===== config.mk =====
export PLATFORM = asap7
export DESIGN_NAME = reflet_mem_access
export DESIGN_NICKNAME = d
export VERILOG_FILES = /design/src/rtl/reflet_mem_access.sv
export SDC_FILE = /design/constraint.sdc
export NUM_CORES = 1
export LEC_CHECK = 0
export BUFFER_PORTS_ARGS = -buffer_cell BUFx2_ASAP7_75t_R
export CORE_MARGIN = 1
export CORE_UTILIZATION = 50
export CORNER = TC
export DETAILED_ROUTE_END_ITERATION = 10
export PLACE_DENSITY = 0.76
export SYNTH_ARGS = -nofsm -noshare
export SYNTH_HDL_FRONTEND = slang
export SYNTH_SLANG_ARGS = --single-unit

===== constraint.sdc =====
# times in ps, capacitances in fF
create_clock -name clk -period 490 [get_ports clk]
set_input_delay 73.5 -clock clk [delete_from_list [all_inputs] [get_ports clk]]
set_output_delay 73.5 -clock clk [all_outputs]
set_load 10 [all_outputs]

===== src/rtl/reflet_mem_access.sv =====
// Load/store unit between the Reflet core and a synchronous single-port RAM.
// Word-crossing accesses are split into two word operations; partial stores use read-modify-write.
module reflet_mem_access #(
  parameter int wordsize         = 16,
  parameter int read_latency     = 1,
  parameter int allow_misaligned = 1
) (
  input  logic                           clk,
  input  logic                           reset,
  input  logic                           enable,
  input  logic                           req_valid,
  output logic                           req_ready,
  input  logic                           req_write,
  input  logic [$clog2(wordsize/8):0]    req_size,
  input  logic [wordsize-1:0]            req_addr,
  input  logic [wordsize-1:0]            req_wdata,
  output logic                           rsp_valid,
  output logic [wordsize-1:0]            rsp_rdata,
  output logic                           rsp_error,
  output logic [wordsize-1:0]            ram_addr,
  output logic [wordsize-1:0]            ram_data_out,
  input  logic [wordsize-1:0]            ram_data_in,
  output logic                           ram_write_en
);
  localparam int WB     = wordsize / 8;
  localparam int LOG_WB = $clog2(WB);
  localparam int SW     = LOG_WB + 1;
  localparam int CW     = $clog2(read_latency + 1);

  localparam logic [wordsize-1:0] OFF_MASK = wordsize'(WB - 1);
  localparam logic [wordsize-1:0] WB_A     = wordsize'(WB);
  localparam logic [wordsize-1:0] ONE_A    = wordsize'(1);
  localparam logic [wordsize:0]   WB_W     = (wordsize + 1)'(WB);
  localparam logic [wordsize:0]   ONE_W    = (wordsize + 1)'(1);
  localparam logic [2*WB-1:0]     ONE_B    = (2 * WB)'(1);
  localparam logic [SW-1:0]       MAX_SIZE = SW'(LOG_WB);
  localparam logic [CW-1:0]       CNT_LAST = CW'(read_latency);

  typedef enum logic [2:0] {IDLE, RD_LO, WR_LO, RD_HI, WR_HI, RESP, ERR} state_t;

  state_t               state_reg, state_next;
  logic [CW-1:0]        cnt_reg, cnt_next;
  logic                 write_reg;
  logic [SW-1:0]        size_reg;
  logic [wordsize-1:0]  addr_reg, wdata_reg, lo_reg, hi_reg;
  logic                 capture_lo, capture_hi;

  // Decode of the incoming request, used only on the acceptance edge
  logic [wordsize:0]    off_in, nb_in;
  logic                 err_in, full_in;
  assign off_in  = {1'b0, req_addr & OFF_MASK};
  assign nb_in   = ONE_W << req_size;
  assign err_in  = (req_size > MAX_SIZE) ||
                   ((allow_misaligned == 0) && ((({1'b0, req_addr}) & (nb_in - ONE_W)) != '0));
  assign full_in = (off_in == '0) && (nb_in == WB_W);

  // Decode of the latched request
  logic [wordsize:0]     off_r, nb_r;
  logic                  split_r;
  logic [wordsize-1:0]   base_r, base_hi;
  logic [2*wordsize-1:0] wsh;
  logic [2*WB-1:0]       bmask;
  logic [wordsize-1:0]   rshift, dmask, rdata_w, merged_lo, merged_hi;

  assign off_r   = {1'b0, addr_reg & OFF_MASK};
  assign nb_r    = ONE_W << size_reg;
  assign split_r = (off_r + nb_r) > WB_W;
  assign base_r  = addr_reg & ~OFF_MASK;
  assign base_hi = base_r + WB_A;
  assign wsh     = {{wordsize{1'b0}}, wdata_reg} << {off_r, 3'b000};
  assign bmask   = ((ONE_B << nb_r) - ONE_B) << off_r;
  assign rshift  = wordsize'({hi_reg, lo_reg} >> {off_r, 3'b000});
  // A full-word mask comes out as all ones through the wrap of 0 - 1
  assign dmask   = (ONE_A << {nb_r, 3'b000}) - ONE_A;
  assign rdata_w = rshift & dmask;

  genvar gi;
  generate
    for (gi = 0; gi < WB; gi++) begin : g_merge
      assign merged_lo[8*gi +: 8] = bmask[gi]      ? wsh[8*gi +: 8]            : lo_reg[8*gi +: 8];
      assign merged_hi[8*gi +: 8] = bmask[WB + gi] ? wsh[wordsize + 8*gi +: 8] : hi_reg[8*gi +: 8];
    end
  endgenerate

  always_comb begin
    state_next   = state_reg;
    cnt_next     = cnt_reg;
    req_ready    = 1'b0;
    rsp_valid    = 1'b0;
    rsp_error    = 1'b0;
    rsp_rdata    = '0;
    ram_addr     = '0;
    ram_data_out = '0;
    ram_write_en = 1'b0;
    capture_lo   = 1'b0;
    capture_hi   = 1'b0;
    case (state_reg)
      IDLE: begin
        req_ready = 1'b1;
        cnt_next  = '0;
        if (req_valid) begin
          if (err_in)                    state_next = ERR;
          else if (req_write && full_in) state_next = WR_LO;
          else                           state_next = RD_LO;
        end
      end
      RD_LO: begin
        ram_addr = base_r;
        if (cnt_reg == CNT_LAST) begin
          cnt_next   = '0;
          capture_lo = 1'b1;
          state_next = write_reg ? WR_LO : (split_r ? RD_HI : RESP);
        end else begin
          cnt_next = cnt_reg + 1'b1;
        end
      end
      WR_LO: begin
        ram_addr     = base_r;
        ram_data_out = merged_lo;
        ram_write_en = enable;
        state_next   = split_r ? RD_HI : RESP;
      end
      RD_HI: begin
        ram_addr = base_hi;
        if (cnt_reg == CNT_LAST) begin
          cnt_next   = '0;
          capture_hi = 1'b1;
          state_next = write_reg ? WR_HI : RESP;
        end else begin
          cnt_next = cnt_reg + 1'b1;
        end
      end
      WR_HI: begin
        ram_addr     = base_hi;
        ram_data_out = merged_hi;
        ram_write_en = enable;
        state_next   = RESP;
      end
      RESP: begin
        rsp_valid  = 1'b1;
        rsp_rdata  = write_reg ? '0 : rdata_w;
        state_next = IDLE;
      end
      ERR: begin
        rsp_valid  = 1'b1;
        rsp_error  = 1'b1;
        state_next = IDLE;
      end
      default: state_next = IDLE;
    endcase
  end

  always_ff @(posedge clk) begin
    if (reset) begin
      state_reg <= IDLE;
      cnt_reg   <= '0;
      write_reg <= 1'b0;
      size_reg  <= '0;
      addr_reg  <= '0;
      wdata_reg <= '0;
      lo_reg    <= '0;
      hi_reg    <= '0;
    end else if (enable) begin
      state_reg <= state_next;
      cnt_reg   <= cnt_next;
      if (state_reg == IDLE && req_valid) begin
        write_reg <= req_write;
        size_reg  <= req_size;
        addr_reg  <= req_addr;
        wdata_reg <= req_wdata;
      end
      if (capture_lo) lo_reg <= ram_data_in;
      if (capture_hi) hi_reg <= ram_data_in;
    end
  end
endmodule


# After elaboration in Yosys (flattened, before gate mapping)
# Index checks and enable logic that the tools add are counted.
# W data, S select, Z words.
[op_classes] eq_ne=10 muxes=26 n_reduce_logical=16 n_lt_le_gt_ge=2 bitwise=1 shift=7 n_addsub=5
[ops] operator="$pmux W16 S2" n=2
[ops] operator="$shl A1 B2 Y17 const A" n=2
[ops] operator="$mux W16" n=2
[ops] operator="$mux W8" n=4
[ops] operator="$shl A16 B4 Y32" n=1
[ops] operator="$shr A32 B4 Y16" n=1
[ops] operator="$shl A1 B20 Y16 const A" n=1
[ops] operator="$mux W3" n=6
[ops] operator="$add A1 B17 Y17" n=1
[ops] operator="$eq A17 B2 Y1 const B" n=1
[ops] operator="$gt A17 B2 Y1 const B" n=1
[ops] operator="$logic_not A17 Y1" n=1
[ops] operator="$shl A1 B17 Y4 const A" n=1
[ops] operator="$add A16 B2 Y16 const B" n=1
[ops] operator="$and A16 B16 Y16" n=1
[ops] operator="$sub A16 B1 Y16 const B" n=1
[ops] operator="$pmux W3 S5" n=1
[ops] operator="$reduce_or A2 Y1" n=5
[ops] operator="$eq A3 B3 Y1 const B" n=3
[ops] operator="$mux W1" n=9
[ops] operator="$reduce_and A2 Y1" n=4
[ops] operator="$eq A3 B2 Y1 const B" n=2
[ops] operator="$ne A2 B2 Y1 const B" n=3
[ops] operator="$reduce_and A4 Y1" n=1
[ops] operator="10 further kinds" n=12
[totals] input_bits=55 output_inout_bits=52 reg_bits=71 word_cells=75

# Longest topological paths before layout
# Gate-level depths: netlist of run 1.
[logic_depth] ltp_word=8 depth_mapped=7 mapped_depth_nobuf=5

# Worst setup path after synthesis of run 1
# OpenSTA, ideal clock, no wires.
[synth_path] path_type="register to output" startpoint="register addr_reg[2]" endpoint="output port ram_addr[12]" t_arrival_ps=306.1 path_stages_with_launch=7 path_buffers=1 path_slack_ps=110.4 required_ps=416.5 path_cell_list="DFFHQNx1 > OR5x2 > OR4x1 > BUFx6f > OR4x1 > OA21x2 > NOR2x2"
[synth_via] elab_chain_cells=2
[synth_rtl] item="start: declaration" line_no="45" text="logic [wordsize-1:0] addr_reg, wdata_reg, lo_reg, hi_reg;"
[synth_rtl] item="start signal: assignment" line_no="169" text="addr_reg <= req_addr;"
[synth_rtl] item="$add A16 B2 Y16" line_no="69" text="assign base_hi = base_r + WB_A;"
[synth_rtl] item="$pmux W16 S2" line_no="97" text="case (state_reg)"
[synth_rtl] item="end: declaration" line_no="20" text="output logic [wordsize-1:0] ram_addr,"
# No other way between the ends.

# Worst setup path in the final report of run 1
[layout_path] startpoint="register state_reg[2]" endpoint="output port ram_addr[15]"
[layout_via] elab_chain_cells=3 elab_cells_between_ends=7 classes_between="eq/ne (4); mux (1); reduce/logical (2)"
[layout_rtl] item="start: declaration" line_no="41" text="state_t state_reg, state_next;"
[layout_rtl] item="start signal: assignment" line_no="164" text="state_reg <= state_next;"
[layout_rtl] item="$eq A3 B1 Y1, or another cell as far along" line_no="97"
[layout_rtl] item="$reduce_or A2 Y1 (no line)"
[layout_rtl] item="$pmux W16 S2 (*)" line_no="97"
# Mark *: on every way between the ends. The rest lies on a longest branch, timed or not.

==> flow_summary_export.csv, run 1 <==
group,metric,value,unit
status,status,"complete, no violations",
clock_network,clk_pin_slew,25,ps
logic_synthesis,yosys.area_share.xor_xnor,0.268,%
detailed_routing,routed_wirelength,1360,µm
logic_synthesis,syn_inst,481,
finish,synthToLayoutAreaGrowth,16.3,%
detailed_routing,vias_per_cell,7.56,
timing,skew,4.61,ps
timing,hold_viol_final,0,
clock_network,clk_latency,65,ps
detailed_routing,drt-m2-wl,471,µm
global_route,grt_max_degree,71,
power,p_clk_share,29.6,%
detailed_routing,vias,4882,
critical_path,critPathArrivalTime,398,ps
finish,nFillCells,633,
detailed_routing,ant_nets,0,
floorplanning,design.core.area,117,µm²
clock_network,hold_buffers,0,
floorplanning,boundaryPins,107,
global_route,track_usage,10.1,%
power,p_total,534,µW
floorplanning,die_y,12.9,µm
floorplanning,dieWidth,12.9,µm
logic_synthesis,synth_compound_area_share,34.6,%
finish,regArea,20.7,µm²
logic_synthesis,syn-num-nets,536,
power,p_sw,185,µW
critical_path,cp-start-kind,"register",
clock_network,cts-root-buf,"BUFx4",
power,power.internal,349,µW
finish,multiInputGateArea,33.8,µm²
power,p_per_area,7680,nW/µm²
timing,worst_pin_slew,231,ps
logic_synthesis,synth_warnings,1,
detailed_routing,dr.pass1.iters,4,
floorplanning,rows,40,
logic_synthesis,ys_types,29,
clock_network,cts_tree,"built",
detailed_routing,drcViolationCount,0,
detailed_routing,wl_m4,167,µm
min_path,worst_hold_path_type,"input pin to register",
detailed_routing,dr.first_iter.drc_count,147,
floorplanning,design.die.area,167,µm²
logic_synthesis,syn_avg_cell_area,0.124,µm²
logic_synthesis,synth-simple-area-share,21.7,%
finish,antenna_cells,0,
critical_path,path_max_fanout,16,
finish,nets,616,
timing,period_needed,471,ps
timing,hold_slack,16.7,ps
global_route,grt_first_pass_wirelength,2160,µm
flow_run,drv_cap,0,
timing,slew_headroom,27.7,%
clock_network,clk_path_buf_depth,2,
logic_synthesis,synth_comb_area_leader,"compound AO/OA/AOI/OAI gates",
finish,layout-drive-gt1-share,43.3,%
critical_path,critPathKind,"register to output pin",
power,pwr-share-comb,30.5,%
logic_synthesis,syn_area,59.7,µm²
timing,drv_slew,0,
power,p_leak,0.0659,µW
power,switching_share,34.6,%
placement,place_hpwl,976,µm
critical_path,required,417,ps
timing,rsz0062_at_grt,"false",
detailed_routing,route.m3.wl,667,µm
global_route,grt_overflow,0,
timing,tns,0,ps
critical_path,crit_path_end_kind,"output pin",
clock_network,cts_sinks,71,
placement,io_buffers,105,
clock_network,numCtsBuffers,9,
global_route,grt_pass1_vias,4568,
timing,fmax,2120,MHz
power,seqPwrFrac,39.9,%
clock_network,cts_max_level,3,
logic_synthesis,synth-adder-area-share,0,%
timing,setup_viol,0,
logic_synthesis,seq_area_frac_synth,34.7,%
detailed_routing,detail_route.wl_per_cell,2.10,µm
floorplanning,start_util,51.0,%
logic_synthesis,yosys_register_bits,71,
timing,fin_crit_sh,96.2,%
placement,place.gp.congestion,0.589,
power,peakVddDrop,3.78,mV
-- Yosys cell counts, drive strengths merged --
master	number	area share [%]
AOI21	12	2.3
AND4	2	0.34
OAI22	8	2.0
NOR2	5	0.83
BUF	45	5.9
OA211	94	18
OR2	3	0.44
OR4	6	1.0
OAI21	11	2.1
OA21	11	1.9
AO21	20	2.9
AO221	2	0.49
AOI211	1	0.29
AND2	3	0.44
OR3	8	1.2
AOI22	2	0.49
OR5	3	0.61
AO32	19	3.7
TIELO	1	0.073
NAND2	106	16
INV	38	2.8
DFFHQN	71	35
AND3	9	1.3
XOR2	1	0.27
-- cell usage in the layout, fill, tap and decap left out --
| cell type | Yosys | final |
|---|---|---|
| AND2x2 | 3 | 3 |
| AND3x1 | 9 | 9 |
| AND4x1 | 2 | 2 |
| AO21x1 | 20 | 20 |
| AO221x1 | 2 | 2 |
| AO32x1 | 19 | 19 |
| AOI211x1 | 1 | 1 |
| AOI21x1 | 12 | 12 |
| AOI22x1 | 2 | 2 |
| BUFx10 | 0 | 2 |
| BUFx2 | 39 | 106 |
| BUFx24 | 0 | 2 |
| BUFx3 | 2 | 8 |
| BUFx4 | 0 | 9 |
| BUFx6f | 2 | 1 |
| DFFHQNx1 | 71 | 70 |
| DFFHQNx2 | 0 | 1 |
| INVx1 | 38 | 38 |
| INVx3 | 0 | 2 |
| NAND2x1 | 106 | 106 |
| NOR2x1 | 4 | 4 |
| NOR2x2 | 1 | 1 |
| OA211x2 | 94 | 94 |
| OA21x2 | 11 | 11 |
| OAI21x1 | 11 | 11 |
| OAI22x1 | 8 | 8 |
| OR2x2 | 3 | 3 |
| OR3x1 | 8 | 8 |
| OR4x1 | 6 | 6 |
| OR5x1 | 2 | 2 |
| OR5x2 | 1 | 1 |
| TIELOx1 | 1 | 1 |
| XOR2x2 | 1 | 1 |
-- per-layer routing --
layer	global-route usage [%]	vias up	part of all wire (%)
M7	0	-	0
M6	0	0	0
M5	3.53	0	3.5
M4	4.11	62	12
M3	19.5	350	49
M2	22.5	2580	35
M1	-	1890	-
-- critical path: stages, from the launching register on --
cell	delay (ps)
DFFHQNx1	51
BUFx3	31
INVx1	28
AND3x1	39
AO21x1	75
OA21x2	44
AO32x1	24
BUFx2	38
-- power by group through the flow --
stage / registers [µW] / logic, µW / clock network [µW]
floorplan: 211 / 147 / 0
global placement: 220 / 160 / 0
detailed placement: 220 / 162 / 0
CTS: 213 / 162 / 159
global route: 214 / 170 / 165
finish: 213 / 163 / 158
-- cells by family (layout without fill, tap and decap cells) --
family          Yosys count  after routing
simple gates            145            145
other cells               1              1
flops                    71             71
compound gates          180            180
buf+inv                  83            168
xor+xnor                  1              1
-- worst paths after layout --
check,endpoint,slack (ps),depth (start not counted),from
hold reg to reg,hi_reg[10],83,2,hi_reg[10]
hold / removal,state_reg[0],17,2,reset
setup / recovery,ram_addr[15],19,7,state_reg[2]
setup reg to reg,addr_reg[7],120,5,state_reg[0]
-- layout make-up --
cell class | count | share of cell area, %
flip-flops and latches | 71 | 29.8
clock buffers | 14 | 3.27
repair buffers | 114 | 12.2
inverters | 38 | 2.39
well taps | 80 | 3.36
clock inverters | 2 | 0.210
tie cells | 1 | 0.0630
multi-input cells | 326 | 48.6
-- metrics by stage --
step / cell area (µm²) / setup slack [ps] / std cells / util, %
3_3_place_gp: 67.0 / 92.6 / 630 / 57.2
6_report: 69.5 / 18.8 / 646 / 59.3
5_1_grt: 69.5 / 2.65 / 646 / 59.3
2_1_floorplan: 59.7 / 110 / 481 / -
3_5_place_dp: 67.0 / 90.0 / 630 / 57.2
4_1_cts: 69.4 / 15.0 / 646 / 59.2
-- what timing repair did --
item	CTS	global route
setup endpoints to repair	0	1
gates resized for setup	0	1
setup buffers	0	0
Power figures use the tool's default switching activity.
==> run 2: changes to the inputs <==
Settings changed: PLACE_DENSITY 0.76 to 0.79.
Clock period 490 ps to 400 ps, I/O delays scaled along.
==> run 2 against run 1 <==
Net effect:
- the flow now finishes with violations (negative setup slack)
- clock skew shrank 1.0 ps
- wire length up 3.4%
- die area is the same
- utilization is 1.4 points higher
- global-route usage increased by 0.087 points
- first-iteration DRC count grew 6.1%
- final cell count increased by 2.5%
- critical path type unchanged
- largest power group unchanged
==> flow_summary_export.csv, run 2 (same netlist as run 1, synthesis figures left out) <==
group,metric,value,unit
critical_path,path_max_fanout,9,
global_route,track_usage,10.2,%
finish,regArea,20.8,µm²
global_route,grt_max_degree,71,
floorplanning,die_y,12.9,µm
timing,worst_pin_slew,154,ps
clock_network,clk_latency,64,ps
timing,setup_viol,3,
placement,place.gp.congestion,0.573,
min_path,worst_hold_path_type,"input pin to register",
detailed_routing,route.m3.wl,698,µm
power,p_leak,0.0703,µW
critical_path,max_stage_delay,60,ps
clock_network,cts_max_level,3,
timing,skew,3.60,ps
detailed_routing,wl_m4,158,µm
finish,synthToLayoutAreaGrowth,19.1,%
clock_network,clk_path_buf_depth,2,
detailed_routing,drcViolationCount,0,
critical_path,r2r_end,"hi_reg[1]",
detailed_routing,dr.pass1.iters,4,
min_path,worstHoldPathCells,3,
critical_path,path_buf_inv,2,
placement,dpl_worst_slack,38.8,ps
min_path,min_to,"state_reg[0]",
timing,fin_crit_sh,102,%
critical_path,r2r_start,"state_reg[2]",
global_route,grt_overflow,0,
clock_network,cts_tree,"built",
timing,tns,-19.3,ps
clock_network,clk_pin_slew,25,ps
critical_path,cp-start-kind,"register",
critical_path,crit_path_end_kind,"output pin",
placement,placed_area,67.8,µm²
critical_path,required,340,ps
detailed_routing,dr.first_iter.drc_count,156,
critical_path,cp_slowest_cell,"OR5x2",
detailed_routing,routed_wirelength,1400,µm
detailed_routing,ant_nets,0,
finish,mostFrequentLayoutCells,"NAND2x1 (105), OA211x2 (94), BUFx2 (90)",
timing,setup_ws,-9.73,ps
finish,antenna_cells,0,
critical_path,critPathArrivalTime,350,ps
floorplanning,boundaryPins,107,
finish,nets,632,
critical_path,reg2reg_depth,6,
timing,period_needed,410,ps
clock_network,cts-root-buf,"BUFx4",
clock_network,cts_sinks,71,
detailed_routing,vias,4926,
status,violations,"negative setup slack",
timing,drv_slew,0,
timing,rsz0062_at_grt,"true",
finish,multiInputGateArea,33.9,µm²
floorplanning,start_util,51.0,%
flow_run,drv_cap,0,
detailed_routing,vias_per_cell,7.44,
finish,layout-drive-gt1-share,46.6,%
detailed_routing,detail_route.wl_per_cell,2.12,µm
critical_path,rrSetupSlack,91,ps
placement,io_buffers,105,
critical_path,crit_chain,"OR5x2, OR4x1, BUFx3, OR5x1, OAI21x1, BUFx6f",
timing,hold_viol_final,0,
power,peakVddDrop,6.20,mV
critical_path,critPathKind,"register to output pin",
status,status,"finished, violations left",
finish,layout_commonest_cell,"NAND2x1",
global_route,grt_pass1_vias,4636,
power,p_total,627,µW
floorplanning,dieWidth,12.9,µm
timing,fmax,2440,MHz
finish,post-route-cell-area,71.2,µm²
clock_network,numCtsBuffers,9,
floorplanning,design.die.area,167,µm²
timing,slew_headroom,52.0,%
critical_path,crit_family,"simple AND/OR/NAND/NOR gates",
floorplanning,rows,40,
placement,place_hpwl,1020,µm
power,p_per_area,8810,nW/µm²
detailed_routing,drt-m2-wl,473,µm
finish,nFillCells,628,
min_path,min-delay-start,"reset",
floorplanning,design.core.area,117,µm²
global_route,grt_first_pass_wirelength,2190,µm
==> run 2: changes by cell type in the layout (fill, tap and decap cells not counted), moves of 3 or more <==
cell	delta
DFFHQNx2	+3
BUFx6f	+8
BUFx2	-16
BUFx3	+22
DFFHQNx1	-3
==> run 2: stage by stage <==
step	hold WS, ps	utilization (%)	cells
global placement	74.3	57.8	638
finish	16.1	60.7	662
floorplan	54.7	-	481
global route	13.9	60.7	662
CTS	14.5	60.0	657
detailed placement	74.3	57.8	638
==> run 2: repair_timing <==
action / in CTS / in global routing
hold buffers: 1 / 0
endpoints found under the setup margin: 40 / 34
hold endpoints to repair: 1 / 0
pin swaps: 5 / 1
setup buffers: 2 / 5
gates resized for setup: 25 / 16
==> run 2: worst max path at each step <==
stage                     start      endpoint  slack [ps]  cells past startpoint
finish              addr_reg[5]  ram_addr[11]         -10                      6
CTS                 addr_reg[5]  ram_addr[15]         -10                      6
global placement    addr_reg[5]  ram_addr[11]          42                      6
global route        addr_reg[5]  ram_addr[11]         -21                      6
detailed placement  addr_reg[4]  ram_addr[11]          39                      6
floorplan           addr_reg[2]  ram_addr[12]          34                      6
==> run 2: cell type report <==
cell class / count / share of cell area, %
Timing Repair Buffer: 130 / 14.9
Sequential cell: 71 / 29.2
Inverter: 38 / 2.40
Multi-Input combinational cell: 326 / 47.6
Clock buffer: 11 / 1.86
Tie cell: 1 / 0.0615
Clock inverter: 5 / 0.656
Tap cell: 80 / 3.28
==> run 2: tightest hold or removal path: stages <==
cell     delay (ps)
BUFx2            13
BUFx2            18
AOI21x1           8
==> run 2: routing by layer <==
metal / vias up / share of wire [%] / track usage [%]
M1: 1922 / - / -
M2: 2618 / 34 / 21.4
M3: 319 / 50 / 20.6
M4: 67 / 11 / 3.75
M5: 0 / 5.1 / 4.17
M6: 0 / 0 / 0
M7: - / 0 / 0
==> run 2: report_power, final <==
| group | total [µW] | leakage, µW | internal, µW | switching (µW) |
|---|---|---|---|---|
| combinational | 219 | 0.0521 | 88.6 | 130 |
| clock | 152 | 0.00225 | 68.2 | 83.9 |
| sequential | 256 | 0.0159 | 234 | 21.6 |
==> run 3: changes to the inputs <==
Settings changed: ABC_AREA set to 1, PLACE_DENSITY 0.79 to 0.77.
==> run 3 against run 2 <==
Net effect:
- the flow now finishes without violations
- register-to-register slack about the same
- global-route usage down 0.80 points
- sequential cell count unchanged
- wire length up 3.2%
- final area up 15%
- fmax up 4.8%
- sequential share of layout area down 3.7 points
- largest cell class unchanged
==> flow_summary_export.csv, run 3 <==
group,metric,value,unit
global_route,grt_pass1_vias,4982,
timing,hold_slack,10.6,ps
detailed_routing,routed_wirelength,1450,µm
logic_synthesis,ys_types,31,
logic_synthesis,yosys.area_share.xor_xnor,0.683,%
placement,placed_area,78.2,µm²
finish,mostFrequentLayoutCells,"INVx1 (117), BUFx2 (99), AOI21x1 (71)",
clock_network,cts-root-buf,"BUFx4",
floorplanning,design.core.area,137,µm²
logic_synthesis,synthTopCellsByCount,"INVx1 (119), AOI21x1 (71), DFFHQNx1 (71)",
logic_synthesis,ys_top_cells_by_area,"DFFHQNx1 (29%), AOI21x1 (12%), OAI21x1 (10%)",
logic_synthesis,syn_area,70.5,µm²
logic_synthesis,synth_ff_type,"DFFHQNx1",
floorplanning,design.die.area,192,µm²
timing,drv_slew,0,
finish,nets,770,
clock_network,clk_latency,65,ps
clock_network,cts_sinks,71,
placement,dpl_worst_slack,52.0,ps
floorplanning,rows,43,
logic_synthesis,async_reset_ff_share,0,%
timing,hold_viol_final,0,
detailed_routing,vias,5304,
logic_synthesis,post-synth-top-area-cell,"DFFHQNx1",
timing,skew,4.06,ps
floorplanning,dieWidth,13.9,µm
placement,io_buffers,105,
critical_path,critPathKind,"register to output pin",
power,p_total,644,µW
critical_path,reg2reg_depth,6,
placement,dp_cells,781,
critical_path,required,340,ps
critical_path,path_max_fanout,17,
floorplanning,boundaryPins,107,
finish,nFillCells,765,
logic_synthesis,synth_comb_area_leader,"compound AO/OA/AOI/OAI gates",
timing,slew_headroom,25.0,%
critical_path,crit_path_end_kind,"output pin",
finish,finalNonFillerCells,806,
flow_run,drv_cap,0,
logic_synthesis,seq_area_frac_synth,29.4,%
detailed_routing,dr.first_iter.drc_count,65,
clock_network,numCtsBuffers,9,
timing,fmax,2560,MHz
critical_path,r2r_end,"wdata_reg[1]",
finish,layout-drive-gt1-share,31.9,%
logic_synthesis,synth-simple-area-share,18.9,%
placement,place_hpwl,1140,µm
detailed_routing,ant_nets,0,
global_route,track_usage,9.40,%
finish,regArea,20.8,µm²
critical_path,crit_end,"ram_data_out[8]",
critical_path,r2r_start,"state_reg[1]",
timing,worst_pin_slew,240,ps
clock_network,cts_max_level,3,
clock_network,clk_path_buf_depth,2,
detailed_routing,vias_per_cell,6.58,
finish,synthToLayoutAreaGrowth,15.6,%
global_route,grt_first_pass_wirelength,2350,µm
finish,multiInputGateArea,40.8,µm²
timing,period_needed,391,ps
logic_synthesis,yosys_register_bits,71,
timing,setup_ws,9.17,ps
floorplanning,die_y,13.9,µm
finish,layout_commonest_cell,"INVx1",
logic_synthesis,yosysMostFrequentCell,"INVx1",
placement,place.gp.congestion,0.596,
power,p_leak,0.0754,µW
global_route,grt_overflow,0,
detailed_routing,drcViolationCount,0,
detailed_routing,detail_route.wl_per_cell,1.79,µm
power,peakVddDrop,2.62,mV
logic_synthesis,synth_compound_area_share,37.7,%
finish,antenna_cells,0,
detailed_routing,dr.pass1.iters,4,
logic_synthesis,synth-adder-area-share,0,%
min_path,worst_hold_path_type,"input pin to register",
global_route,grt_max_degree,71,
clock_network,clk_pin_slew,26,ps
critical_path,rrSetupSlack,89,ps
logic_synthesis,syn_inst,617,
status,status,"complete, no violations",
logic_synthesis,syn-num-nets,672,
logic_synthesis,netlist.area_leader.share,29.4,%
logic_synthesis,synth_warnings,1,
critical_path,cp-start-kind,"register",
timing,setup_viol,0,
logic_synthesis,syn_avg_cell_area,0.114,µm²
power,p_per_area,7910,nW/µm²
critical_path,critPathArrivalTime,331,ps
finish,post-route-cell-area,81.5,µm²
critical_path,crit_start,"state_reg[2]",
timing,fin_crit_sh,97.7,%
clock_network,cts_tree,"built",
floorplanning,start_util,51.3,%
timing,rsz0062_at_grt,"true",
[run 3: worst min path at each step]
stage | startpoint | end | slack (ps) | cells past startpoint
global placement | hi_reg[11] | hi_reg[11] | 67 | 2
finish | req_addr[15] | addr_reg[15] | 11 | 3
global route | req_addr[15] | addr_reg[15] | 8 | 3
floorplan | hi_reg[15] | hi_reg[15] | 64 | 2
CTS | req_addr[8] | addr_reg[8] | 10 | 3
detailed placement | hi_reg[13] | hi_reg[13] | 67 | 2
[run 3: cell type report]
| type | count | area share [%] |
|---|---|---|
| Clock buffer | 11 | 1.81 |
| Clock inverter | 5 | 0.555 |
| Inverter | 126 | 7.05 |
| Multi-Input combinational cell | 382 | 50.0 |
| Sequential cell | 71 | 25.5 |
| Tap cell | 86 | 3.08 |
| Tie cell | 1 | 0.0537 |
| Timing Repair Buffer | 124 | 12.0 |
[run 3: per-layer routing]
metal | GRT usage [%] | vias to the layer above | routed length (µm)
M1 | - | 2177 | -
M2 | 22.4 | 2746 | 585
M3 | 17.2 | 312 | 656
M4 | 2.93 | 69 | 138
M5 | 3.62 | 0 | 65
M6 | 0 | 0 | 0
M7 | 0 | - | 0
[run 3: critical path: stages, from the launching register on]
cell      delay (ps)
DFFHQNx2          82
BUFx6f            29
NOR2x2            15
INVx2             14
BUFx6f            26
OR3x1             37
OAI21x1           11
BUFx2             42
[run 3: kinds of logic (layout without fill, tap and decap cells)]
| logic type | after synthesis | in the layout |
|---|---|---|
| xor+xnor | 3 | 3 |
| compound gates | 238 | 238 |
| simple gates | 141 | 141 |
| other cells | 1 | 1 |
| buf+inv | 163 | 266 |
| flops | 71 | 71 |
[run 3: stage by stage]
step | TNS (ps) | utilization [%]
after detailed placement | 0 | 56.9
after CTS | 0 | 58.8
after floorplan | 0 | -
final | 0 | 59.4
after global placement | 0 | 56.9
after global routing | -0.622 | 59.4
[run 3: what timing repair did]
item                       4_1_cts  5_1_grt
gates cloned                     0        0
hold buffers                     0        0
setup endpoints to repair       35       30
resized for setup                8       13
setup buffers                    5        4
pin swaps                        0        2
[run 3: where the power goes]
group / internal (µW) / total [µW] / switching (µW)
clock: 76.5 / 160 / 83.9
sequential: 233 / 248 / 14.5
combinational: 77.0 / 236 / 159
